## src/rtl/mac_stream.sv

```systemverilog
// Pipelined multiply-accumulate over first/last framed packets.
// Stage 1 registers the product; stage 2 accumulates with optional saturation and emits the result.
module mac_stream #(
  parameter int A_W      = 8,
  parameter int B_W      = 8,
  parameter int ACC_W    = 24,
  parameter bit SIGNED   = 1'b0,
  parameter bit SATURATE = 1'b1
) (
  input  logic             clk,
  input  logic             rst,
  input  logic             in_valid,
  output logic             in_ready,
  input  logic             in_first,
  input  logic             in_last,
  input  logic [A_W-1:0]   a,
  input  logic [B_W-1:0]   b,
  input  logic [ACC_W-1:0] c,
  output logic             out_valid,
  input  logic             out_ready,
  output logic [ACC_W-1:0] y,
  output logic             ovf
);

  localparam int P_W = A_W + B_W;

  if (ACC_W < P_W) begin : g_width_check
    $error("mac_stream: ACC_W must be >= A_W+B_W");
  end

  // Clamp value for an overflowing sum; neg selects the signed minimum.
  function automatic logic [ACC_W-1:0] sat_value(input logic neg);
    logic [ACC_W-1:0] v;
    if (!SIGNED) begin
      v = {ACC_W{1'b1}};
    end else if (neg) begin
      v = {1'b1, {(ACC_W-1){1'b0}}};
    end else begin
      v = {1'b0, {(ACC_W-1){1'b1}}};
    end
    return v;
  endfunction

  logic             en_s;
  logic             accept_s;
  logic [P_W-1:0]   a_ext_s;
  logic [P_W-1:0]   b_ext_s;
  logic [P_W-1:0]   prod_s;
  logic             s1_valid_r;
  logic             s1_first_r;
  logic             s1_last_r;
  logic [P_W-1:0]   p_r;
  logic [ACC_W-1:0] s1_c_r;
  logic [ACC_W-1:0] acc_r;
  logic             pkt_ovf_r;
  logic [ACC_W-1:0] base_s;
  logic [ACC_W-1:0] p_ext_s;
  logic [ACC_W:0]   sum_s;
  logic             beat_ovf_s;
  logic [ACC_W-1:0] acc_next_s;
  logic             pkt_next_s;

  // Handshake and product: operands are extended to the full product width, so the low P_W bits are exact.
  always_comb begin
    en_s     = !(out_valid && !out_ready);
    in_ready = en_s && !rst;
    accept_s = in_valid && in_ready;
    if (SIGNED) begin
      a_ext_s = P_W'($signed(a));
      b_ext_s = P_W'($signed(b));
    end else begin
      a_ext_s = P_W'(a);
      b_ext_s = P_W'(b);
    end
    prod_s = a_ext_s * b_ext_s;
  end

  // Stage 1: multiply register plus beat framing and bias.
  always_ff @(posedge clk) begin
    if (rst) begin
      s1_valid_r <= 1'b0;
      s1_first_r <= 1'b0;
      s1_last_r  <= 1'b0;
      p_r        <= {P_W{1'b0}};
      s1_c_r     <= {ACC_W{1'b0}};
    end else if (en_s) begin
      s1_valid_r <= accept_s;
      s1_first_r <= in_first;
      s1_last_r  <= in_last;
      p_r        <= prod_s;
      s1_c_r     <= c;
    end
  end

  // Stage 2 arithmetic: one spare bit holds the unsigned carry.
  always_comb begin
    base_s = s1_first_r ? s1_c_r : acc_r;
    if (SIGNED) begin
      p_ext_s = ACC_W'($signed(p_r));
    end else begin
      p_ext_s = ACC_W'(p_r);
    end
    sum_s = {1'b0, base_s} + {1'b0, p_ext_s};
    if (SIGNED) begin
      beat_ovf_s = (base_s[ACC_W-1] == p_ext_s[ACC_W-1]) &&
                   (sum_s[ACC_W-1] != base_s[ACC_W-1]);
    end else begin
      beat_ovf_s = sum_s[ACC_W];
    end
    if (beat_ovf_s && SATURATE) begin
      acc_next_s = sat_value(base_s[ACC_W-1]);
    end else begin
      acc_next_s = sum_s[ACC_W-1:0];
    end
    pkt_next_s = (s1_first_r ? 1'b0 : pkt_ovf_r) | beat_ovf_s;
  end

  // Stage 2 state: accumulator, sticky packet overflow and the held output result.
  always_ff @(posedge clk) begin
    if (rst) begin
      acc_r     <= {ACC_W{1'b0}};
      pkt_ovf_r <= 1'b0;
      y         <= {ACC_W{1'b0}};
      ovf       <= 1'b0;
      out_valid <= 1'b0;
    end else begin
      if (en_s && s1_valid_r) begin
        acc_r     <= acc_next_s;
        pkt_ovf_r <= pkt_next_s;
      end
      if (en_s && s1_valid_r && s1_last_r) begin
        y         <= acc_next_s;
        ovf       <= pkt_next_s;
        out_valid <= 1'b1;
      end else if (out_valid && out_ready) begin
        out_valid <= 1'b0;
      end
    end
  end

endmodule
```

## config.mk

```make
export PLATFORM = asap7
export DESIGN_NAME = mac_stream
export DESIGN_NICKNAME = d
export VERILOG_FILES = /design/src/rtl/mac_stream.sv
export SDC_FILE = /design/constraint.sdc
export NUM_CORES = 1
export LEC_CHECK = 0
export BUFFER_PORTS_ARGS = -buffer_cell BUFx2_ASAP7_75t_R
export CORE_AREA = 1 1 12.5 24.1
export CORNER = BC
export CTS_CLUSTER_SIZE = 10
export DETAILED_ROUTE_END_ITERATION = 8
export DIE_AREA = 0 0 13.5 25.1
export HOLD_SLACK_MARGIN = 3.0
export PLACE_DENSITY_LB_ADDON = 0.2
export SLEW_MARGIN = 5
export SYNTH_ARGS = -nofsm -noshare
export SYNTH_HDL_FRONTEND = slang
export SYNTH_SLANG_ARGS = --single-unit
```

## constraint.sdc

```tcl
# times in ps, capacitances in fF
create_clock -name clk -period 590 [get_ports clk]
set_input_delay 29.5 -clock clk [delete_from_list [all_inputs] [get_ports clk]]
set_output_delay 29.5 -clock clk [all_outputs]
set_load 2 [all_outputs]
```

Word-level counts from Yosys, hierarchy flattened
Index checks and enable logic that the tools add are counted.
- add/sub/neg operators: 1
- multipliers: 1
- divide/modulo/power cells: 0
- $lt $le $gt $ge: 0
- equal/unequal tests: 0
- shift operators: 0
- mux-type cells: 5
- bitwise logic cells: 1
- reductions and logical operators: 10
- operator list (operator ; count):
    $mux W24 ; 2
    $add A24 B16 Y25 ; 1
    $mul A8 B8 Y16 ; 1
    $logic_and A1 B1 Y1 ; 6
    $logic_not A1 Y1 ; 3
    $mux W1 ; 3
    $reduce_bool A2 Y1 ; 1
    $or A1 B1 Y1 ; 1
- register bits: 94
- latch bits: 0
- bits in writable memories: 0
- memory bits (read-only): 0
- input port bits: 46
- output and inout bits: 27
- logic and storage cells: 28
- memories: 0

Logic depth before layout (Yosys ltp)
Gate-level depths: netlist of run 1.
- word-level depth: 6
- gate-level depth with buffers: 23
- mapped depth without buffers: 18

Worst setup path before layout of run 1
Ideal clock, no wire load.
- path type: register to register
- start: register s1_first_r
- end: register acc_r[21]
- setup time: 15.2 ps
- arrival: 481.1 ps
- data required time: 574.8 ps
- setup slack: 93.7 ps
- stages on the path, launching flop included: 24
- path buffers: 5
- clock period less this slack: 496.3 ps
- cell sequence: DFFHQNx1 > BUFx6f > BUFx4f > BUFx2 > AND2x2 > AO21x1 > OR2x2 > BUFx2 > FAx1 > INVx1 > MAJx2 > MAJx2 > INVx1 > FAx1 > FAx1 > INVx1 > MAJx2 > MAJx2 > OA211x2 > OAI21x1 > AND2x4 > BUFx4f > OR5x1 > OA211x2
- cells in the longest elaborated chain, start to end: 3
- RTL lines (element ; RTL line ; source):
    start: declaration ; 50 ; logic s1_first_r;
    start signal: assignment ; 88 ; s1_first_r <= in_first;
    $mux W24 ; 97 ; base_s = s1_first_r ? s1_c_r : acc_r;
    $add A24 B16 Y25 ; 103 ; sum_s = {1'b0, base_s} + {1'b0, p_ext_s};
    $mux W24 ; 110 ; if (beat_ovf_s && SATURATE) begin
    end signal: assignment ; 121 ; acc_r <= {ACC_W{1'b0}};
    end signal: assignment ; 128 ; acc_r <= acc_next_s;
    end: declaration ; 54 ; logic [ACC_W-1:0] acc_r;
No other way between the ends.
A chain may end at the register's enable or synchronous reset.

Worst setup path in the final report of run 1
- start: register s1_first_r
- end: register y[22]
- cells in the longest elaborated chain, start to end: 3
- RTL lines (element ; RTL line ; source):
    $mux W24 ; 97 ;
    $add A24 B16 Y25 ; 103 ;
    $mux W24 ; 110 ;
    end signal: assignment ; 123 ; y <= {ACC_W{1'b0}};
    end signal: assignment ; 132 ; y <= acc_next_s;
    end: declaration ; 21 ; output logic [ACC_W-1:0] y,
No other way between the ends.

==> results.json, run 1 <==
{
  "synth_seq_cells": 94,
  "synth_cell_types": 37,
  "min_period_ps": 499,
  "start_util_pct": 39.5,
  "drc": 0,
  "timing.critical_path.mode_cell": "MAJx2",
  "r2r-start": "s1_first_r",
  "cts_sinks": 94,
  "hold_start": "c[13]",
  "clk_latency_ps": 43,
  "grt.busiest_layer": "M2",
  "nFillCells": 1360,
  "grt_pass1_vias": 6657,
  "cts.hold.buffers_added": 0,
  "cp_max_fo": 26,
  "area_growth_pct": 8.83,
  "tns_ps": 0,
  "holdCritPathClass": "in -> reg",
  "fin_crit_sh_pct": 84.7,
  "post_cts_resized": 0,
  "port_buffers": 72,
  "grt_max_degree": 68,
  "hold_viol": 0,
  "detail_route.iter0.violations": 118,
  "drive_above_1_share_pct": 48.1,
  "cp_slowest_cell": "DFFHQNx1",
  "grt.overflow.total": 0,
  "rows": 85,
  "m3_length_um": 988,
  "postCtsSetupBuffers": 0,
  "cp_cell_sequence": "BUFx3 -> AND2x2 -> AO21x1 -> FAx1 -> INVx1 -> MAJx2 -> MAJx2 -> INVx1 -> FAx1 -> FAx1 -> INVx1 -> MAJx2 -> MAJx2 -> OA211x2 -> OAI21x1 -> AND2x4 -> OR5x1 -> OA211x2",
  "drt-m2-wl_um": 892,
  "slew_viol_final": 0,
  "use_m3_pct": 14.3,
  "post_drt_wl_per_cell_um": 1.99,
  "setup.worst_path.end_class": "flip-flop",
  "cp.required_ps": 625,
  "leakage_nw": 77.8,
  "num_antenna_cells": 0,
  "dpl.hpwl_um": 1520,
  "status": "completed",
  "criticalPathCategory": "reg -> reg",
  "max_freq_ghz": 2.00,
  "grt_use_total_pct": 7.54,
  "gr-usage-m4_pct": 1.63,
  "fin_skew_ps": 3.55,
  "synth_area_per_cell_um2": 0.126,
  "seq_area_frac_synth_pct": 26.4,
  "synth_cells": 827,
  "drv_cap": 0,
  "cts-root-buf": "BUFx8",
  "crit_start": "s1_first_r",
  "worst_slew_pin_slew_ps": 194,
  "viasPerCell": 6.81,
  "yosys_warnings": 1,
  "start_kind": "flip-flop",
  "clk_path_buf_depth": 2,
  "cts_tree": "done",
  "core_area_um2": 263,
  "die_h_um": 25.1,
  "die_area_um2": 339,
  "worstPathArrival_ps": 534,
  "slowest_delay_ps": 48,
  "htree_levels": 3,
  "use_m2_pct": 19.1,
  "ant_nets": 0,
  "route.vias.total": 7048,
  "wirelength_um": 2060,
  "seqCellArea_um2": 27.4,
  "irDropWorstVdd_uv": 2000,
  "final_nets": 944,
  "synth_area_um2": 104,
  "die_w_um": 13.5,
  "rsz0062_at_grt": "false",
  "syn_nets": 911,
  "clk_pin_slew_ps": 16,
  "gp_congestion": 0.556,
  "wl_m4_um": 139,
  "grt_pass1_wl_um": 3330,
  "power_per_cell_area_nw_per_um2": 9400,
  "firstDrtPassIters": 4,
  "slew-limit-headroom_pct": 39.5,
  "multi_input_area_um2": 68.4,
  "ioPinCount": 73,
  "setup_viol": 0,
  "cts_made_buffers": 9,
  "holdWs_ps": 5.99
}
[cell usage after synthesis]
cell type	n	share of area, %
OA221x2	2	0.45
BUFx6f	3	0.42
OR2x2	25	2.1
AND4x1	1	0.098
OA21x2	28	2.8
BUFx2	49	3.4
FAx1	38	7.5
AO21x2	2	0.20
XNOR2x1	1	0.17
BUFx4f	3	0.34
NAND2x1	71	6.0
INVx1	84	3.5
NAND3x1	1	0.15
XNOR2x2	47	7.3
NOR2x1	24	2.0
OR4x1	4	0.39
OAI22x1	2	0.28
AO22x1	1	0.13
AOI211x1	10	1.7
AO221x1	5	0.70
MAJx2	23	2.9
AO32x1	1	0.11
AOI21x1	16	1.8
AO21x1	45	3.8
INVx4	1	0.084
OR5x1	8	0.90
AO211x2	2	0.45
DFFHQNx1	94	26
AND3x1	15	1.3
AND2x2	90	7.6
XOR2x2	18	2.8
AND2x4	3	0.42
OA31x2	2	0.42
OA211x2	75	8.4
OAI21x1	3	0.34
OR3x1	26	2.2
OA22x2	4	0.56
[critical path, delay by kind of cell, from the launching register on]
| kind | cells | cell delay [ps] |
|---|---|---|
| AO/OA/AOI/OAI | 4 | 103 |
| adder cells (fa/ha/maj) | 7 | 166 |
| buffers and inverters | 4 | 74 |
| flip-flops | 1 | 48 |
| AND/OR/NAND/NOR | 3 | 83 |
[flip-flops by register name, indices dropped and copies added (netlist names)]
name        count
s1_first_r      1
out_valid       1
acc_r          24
s1_last_r       1
y              24
s1_valid_r      1
pkt_ovf_r       1
p_r            16
ovf             1
s1_c_r         24
[final timing paths]
kind	endpoint	slack, ps	cells after the start
setup / recovery	y[22]	91	18
hold reg to reg	acc_r[4]	40	1
hold / removal	s1_c_r[13]	6	2
setup reg to reg	y[22]	91	18
[final cells by class]
cell class,instances,area share [%]
Tap cell,170,4.39
Clock inverter,4,0.542
Inverter,85,3.33
Timing Repair Buffer,77,5.01
Sequential cell,94,24.3
Multi-Input combinational cell,593,60.5
Clock buffer,12,1.99
[power by group]
group	switching, W	total, W	internal (W)
Combinational	0.000240	0.000556	0.000316
Clock	0.0000928	0.000198	0.000105
Sequential	0.0000283	0.000308	0.000280
Total	0.000361	0.00106	0.000701
[metal layers]
layer,up-vias,part of all wire [%]
M7,-,0
M6,0,0
M5,0,1.8
M4,37,6.8
M3,309,48
M2,3960,43
M1,2742,-
[logic make-up after synthesis]
logic type / share of synthesized area [%]
AND/OR/NAND/NOR: 23.1
AO/OA/AOI/OAI: 22.1
buffers and inverters: 7.82
flip-flops: 26.4
XOR/XNOR: 10.2
adder cells (fa/ha/maj): 10.4
[per-stage QoR]
stage | power (W) | cells | area (um^2) | utilization (%) | setup WS (ps)
floorplan | 0.000824 | 827 | 104 | - | 93.7
global placement | 0.000871 | 1017 | 110 | 41.9 | 86.9
detailed placement | 0.000872 | 1017 | 110 | 41.9 | 84.8
CTS | 0.00107 | 1033 | 113 | 43.0 | 95.1
global route | 0.00110 | 1035 | 113 | 43.0 | 72.8
finish | 0.00106 | 1035 | 113 | 43.0 | 90.5
[cell usage in the layout, fill, tap and decap left out, types with 3 or more instances in the layout]
master | netlist | final
AND3x1 | 15 | 15
NAND2x1 | 71 | 71
OR5x1 | 8 | 8
AO221x1 | 5 | 5
DFFHQNx1 | 94 | 94
MAJx2 | 23 | 23
BUFx8 | 0 | 9
XOR2x2 | 18 | 18
INVx1 | 84 | 84
AOI211x1 | 10 | 10
AND2x2 | 90 | 90
OAI21x1 | 3 | 3
OR2x2 | 25 | 25
BUFx3 | 0 | 3
OR4x1 | 4 | 4
XNOR2x2 | 47 | 47
OA211x2 | 75 | 75
OA22x2 | 4 | 4
FAx1 | 38 | 38
BUFx2 | 49 | 74
NOR2x1 | 24 | 23
OR3x1 | 26 | 26
AND2x4 | 3 | 3
AOI21x1 | 16 | 16
OA21x2 | 28 | 28
AO21x1 | 45 | 45
Note: power is estimated with default switching activity, not from simulation.
==> run 2, diff against run 1 <==
clock period = 490 ps   (was 590 ps; I/O delays follow)
==> run 2 against run 1 <==
Sequential power increased by 20%. Combinational power up 23%. Critical path depth rose by 1. Highest routed layer unchanged. Sequential share of layout area is 0.67 points lower. Clock skew shrank 0.085 ps. Cell count up 3.4%. Utilization increased by 1.2 points. First-iteration DRC count rose by 47%. Die area is the same.
==> results.json, run 2 (synthesized netlist as in run 1, its figures left out) <==
{
  "cts_sinks": 94,
  "drive_above_1_share_pct": 50.1,
  "worst_slew_pin_slew_ps": 196,
  "holdCritPathClass": "in -> reg",
  "postCtsSetupBuffers": 0,
  "ant_nets": 0,
  "post_cts_resized": 0,
  "cp_cell_sequence": "AND2x2 -> AO21x1 -> OR2x2 -> FAx1 -> INVx1 -> MAJx2 -> MAJx2 -> INVx1 -> FAx1 -> FAx1 -> INVx1 -> MAJx2 -> MAJx2 -> OA211x2 -> OAI21x1 -> BUFx3 -> NAND2x1 -> AND2x2 -> AOI211x1",
  "rows": 85,
  "final_util_pct": 44.2,
  "leakage_nw": 80.4,
  "fin_skew_ps": 3.46,
  "grt.overflow.total": 0,
  "die_w_um": 13.5,
  "gp_congestion": 0.532,
  "num_antenna_cells": 0,
  "critPathTopFamily": "adder cells",
  "area_growth_pct": 11.9,
  "drv_cap": 0,
  "layout_commonest_cell": "BUFx2",
  "multi_input_area_um2": 68.4,
  "rsz0062_at_grt": "false",
  "cp_slowest_cell": "DFFHQNx1",
  "min_period_ps": 454,
  "criticalPathCategory": "reg -> reg",
  "slowest_delay_ps": 50,
  "wirelength_um": 2060,
  "setup.worst_path.end_class": "flip-flop",
  "die_h_um": 25.1,
  "final_nets": 979,
  "irDropWorstVdd_uv": 3450,
  "max_freq_ghz": 2.20,
  "drc": 0,
  "worst-path-buf-inv": 4,
  "post_dp_cell_area_um2": 111,
  "cts_tree": "done",
  "seqCellArea_um2": 27.4,
  "rrSetupSlack_ps": 36,
  "cts-root-buf": "BUFx8",
  "hold_viol": 0,
  "fin_crit_sh_pct": 92.8,
  "start_kind": "flip-flop",
  "die_area_um2": 339,
  "layout_common_cells": "BUFx2 (98), DFFHQNx1 (94), AND2x2 (90)",
  "slew-limit-headroom_pct": 38.9,
  "status": "completed",
  "cts_made_buffers": 9,
  "htree_levels": 3,
  "power_per_cell_area_nw_per_um2": 11500,
  "viasPerCell": 6.61,
  "final_area_um2": 116,
  "largestRegisters": "acc_r (24), s1_c_r (24), y (24)",
  "route.vias.total": 7077,
  "start_util_pct": 39.5,
  "cts.hold.buffers_added": 26,
  "grt_max_degree": 67,
  "grt_use_total_pct": 7.58,
  "slew_viol_final": 0,
  "timing.critical_path.mode_cell": "MAJx2",
  "ioPinCount": 73,
  "port_buffers": 72,
  "clk_path_buf_depth": 2,
  "core_area_um2": 263,
  "clk_latency_ps": 43,
  "firstDrtPassIters": 4,
  "tns_ps": 0,
  "grt_pass1_vias": 6731,
  "nFillCells": 1386,
  "dpl.hpwl_um": 1540,
  "cp.required_ps": 521,
  "worstPathArrival_ps": 485,
  "grt_pass1_wl_um": 3350,
  "detail_route.iter0.violations": 174,
  "cp_max_fo": 8,
  "post_drt_wl_per_cell_um": 1.93,
  "setup_viol": 0,
  "clk_pin_slew_ps": 17
}
-- run 2: cell types whose count changed in the layout (fill, tap and decap cells not counted), sizes merged --
cell / before / now
CKINVDC: 1 / 0
BUF: 89 / 125
-- run 2: power breakdown --
part / total [W] / switching, W / internal (W) / leakage (nW)
sequential: 0.000370 / 0.0000332 / 0.000337 / 15.2
combinational: 0.000683 / 0.000291 / 0.000392 / 62.1
clock: 0.000287 / 0.000113 / 0.000174 / 3.06
total: 0.00134 / 0.000437 / 0.000902 / 80.4
-- run 2: final cells by class --
type                    instances  area share [%]
clock buffers                  13            2.58
clock inverters                 3           0.251
inverters                      85            3.24
multi-input cells             593            58.8
flip-flops and latches         94            23.6
well taps                     170            4.27
repair buffers                112            7.25
-- run 2: layer usage --
layer | global-route usage (%) | routed length (um)
M3 | 15.0 | 1010
M6 | 0 | 0
M5 | 1.55 | 37
M7 | 0 | 0
M4 | 1.71 | 116
M2 | 18.6 | 900
-- run 2: worst reg2reg max path, stage delays in order (launching register included) --
cell      delay, ps
DFFHQNx1         50
AND2x2           23
AO21x1           18
OR2x2            21
FAx1             16
INVx1            16
MAJx2            25
MAJx2            19
INVx1             9
FAx1             28
FAx1             36
INVx1            13
MAJx2            23
MAJx2            22
OA211x2          30
OAI21x1          17
BUFx3            22
NAND2x1          20
AND2x2           23
AOI211x1         10
-- run 2: stage by stage --
step / hold WS (ps) / std cells / total power [W] / setup slack [ps]
6_report: 7.09 / 1070 / 0.00134 / 35.5
5_1_grt: 8.14 / 1070 / 0.00138 / 15.4
4_1_cts: 7.49 / 1070 / 0.00135 / 34.0
3_5_place_dp: 39.1 / 1028 / 0.00106 / 5.65
3_3_place_gp: 39.8 / 1028 / 0.00106 / 10.8
2_1_floorplan: 32.5 / 827 / 0.000993 / 1.52
-- run 2: path summary, 6_finish.rpt --
check,start,endpoint,depth (start not counted)
hold reg to reg,acc_r[3],acc_r[3],1
hold / removal,in_valid,s1_valid_r,3
setup / recovery,s1_first_r,acc_r[8],19
setup reg to reg,s1_first_r,acc_r[8],19
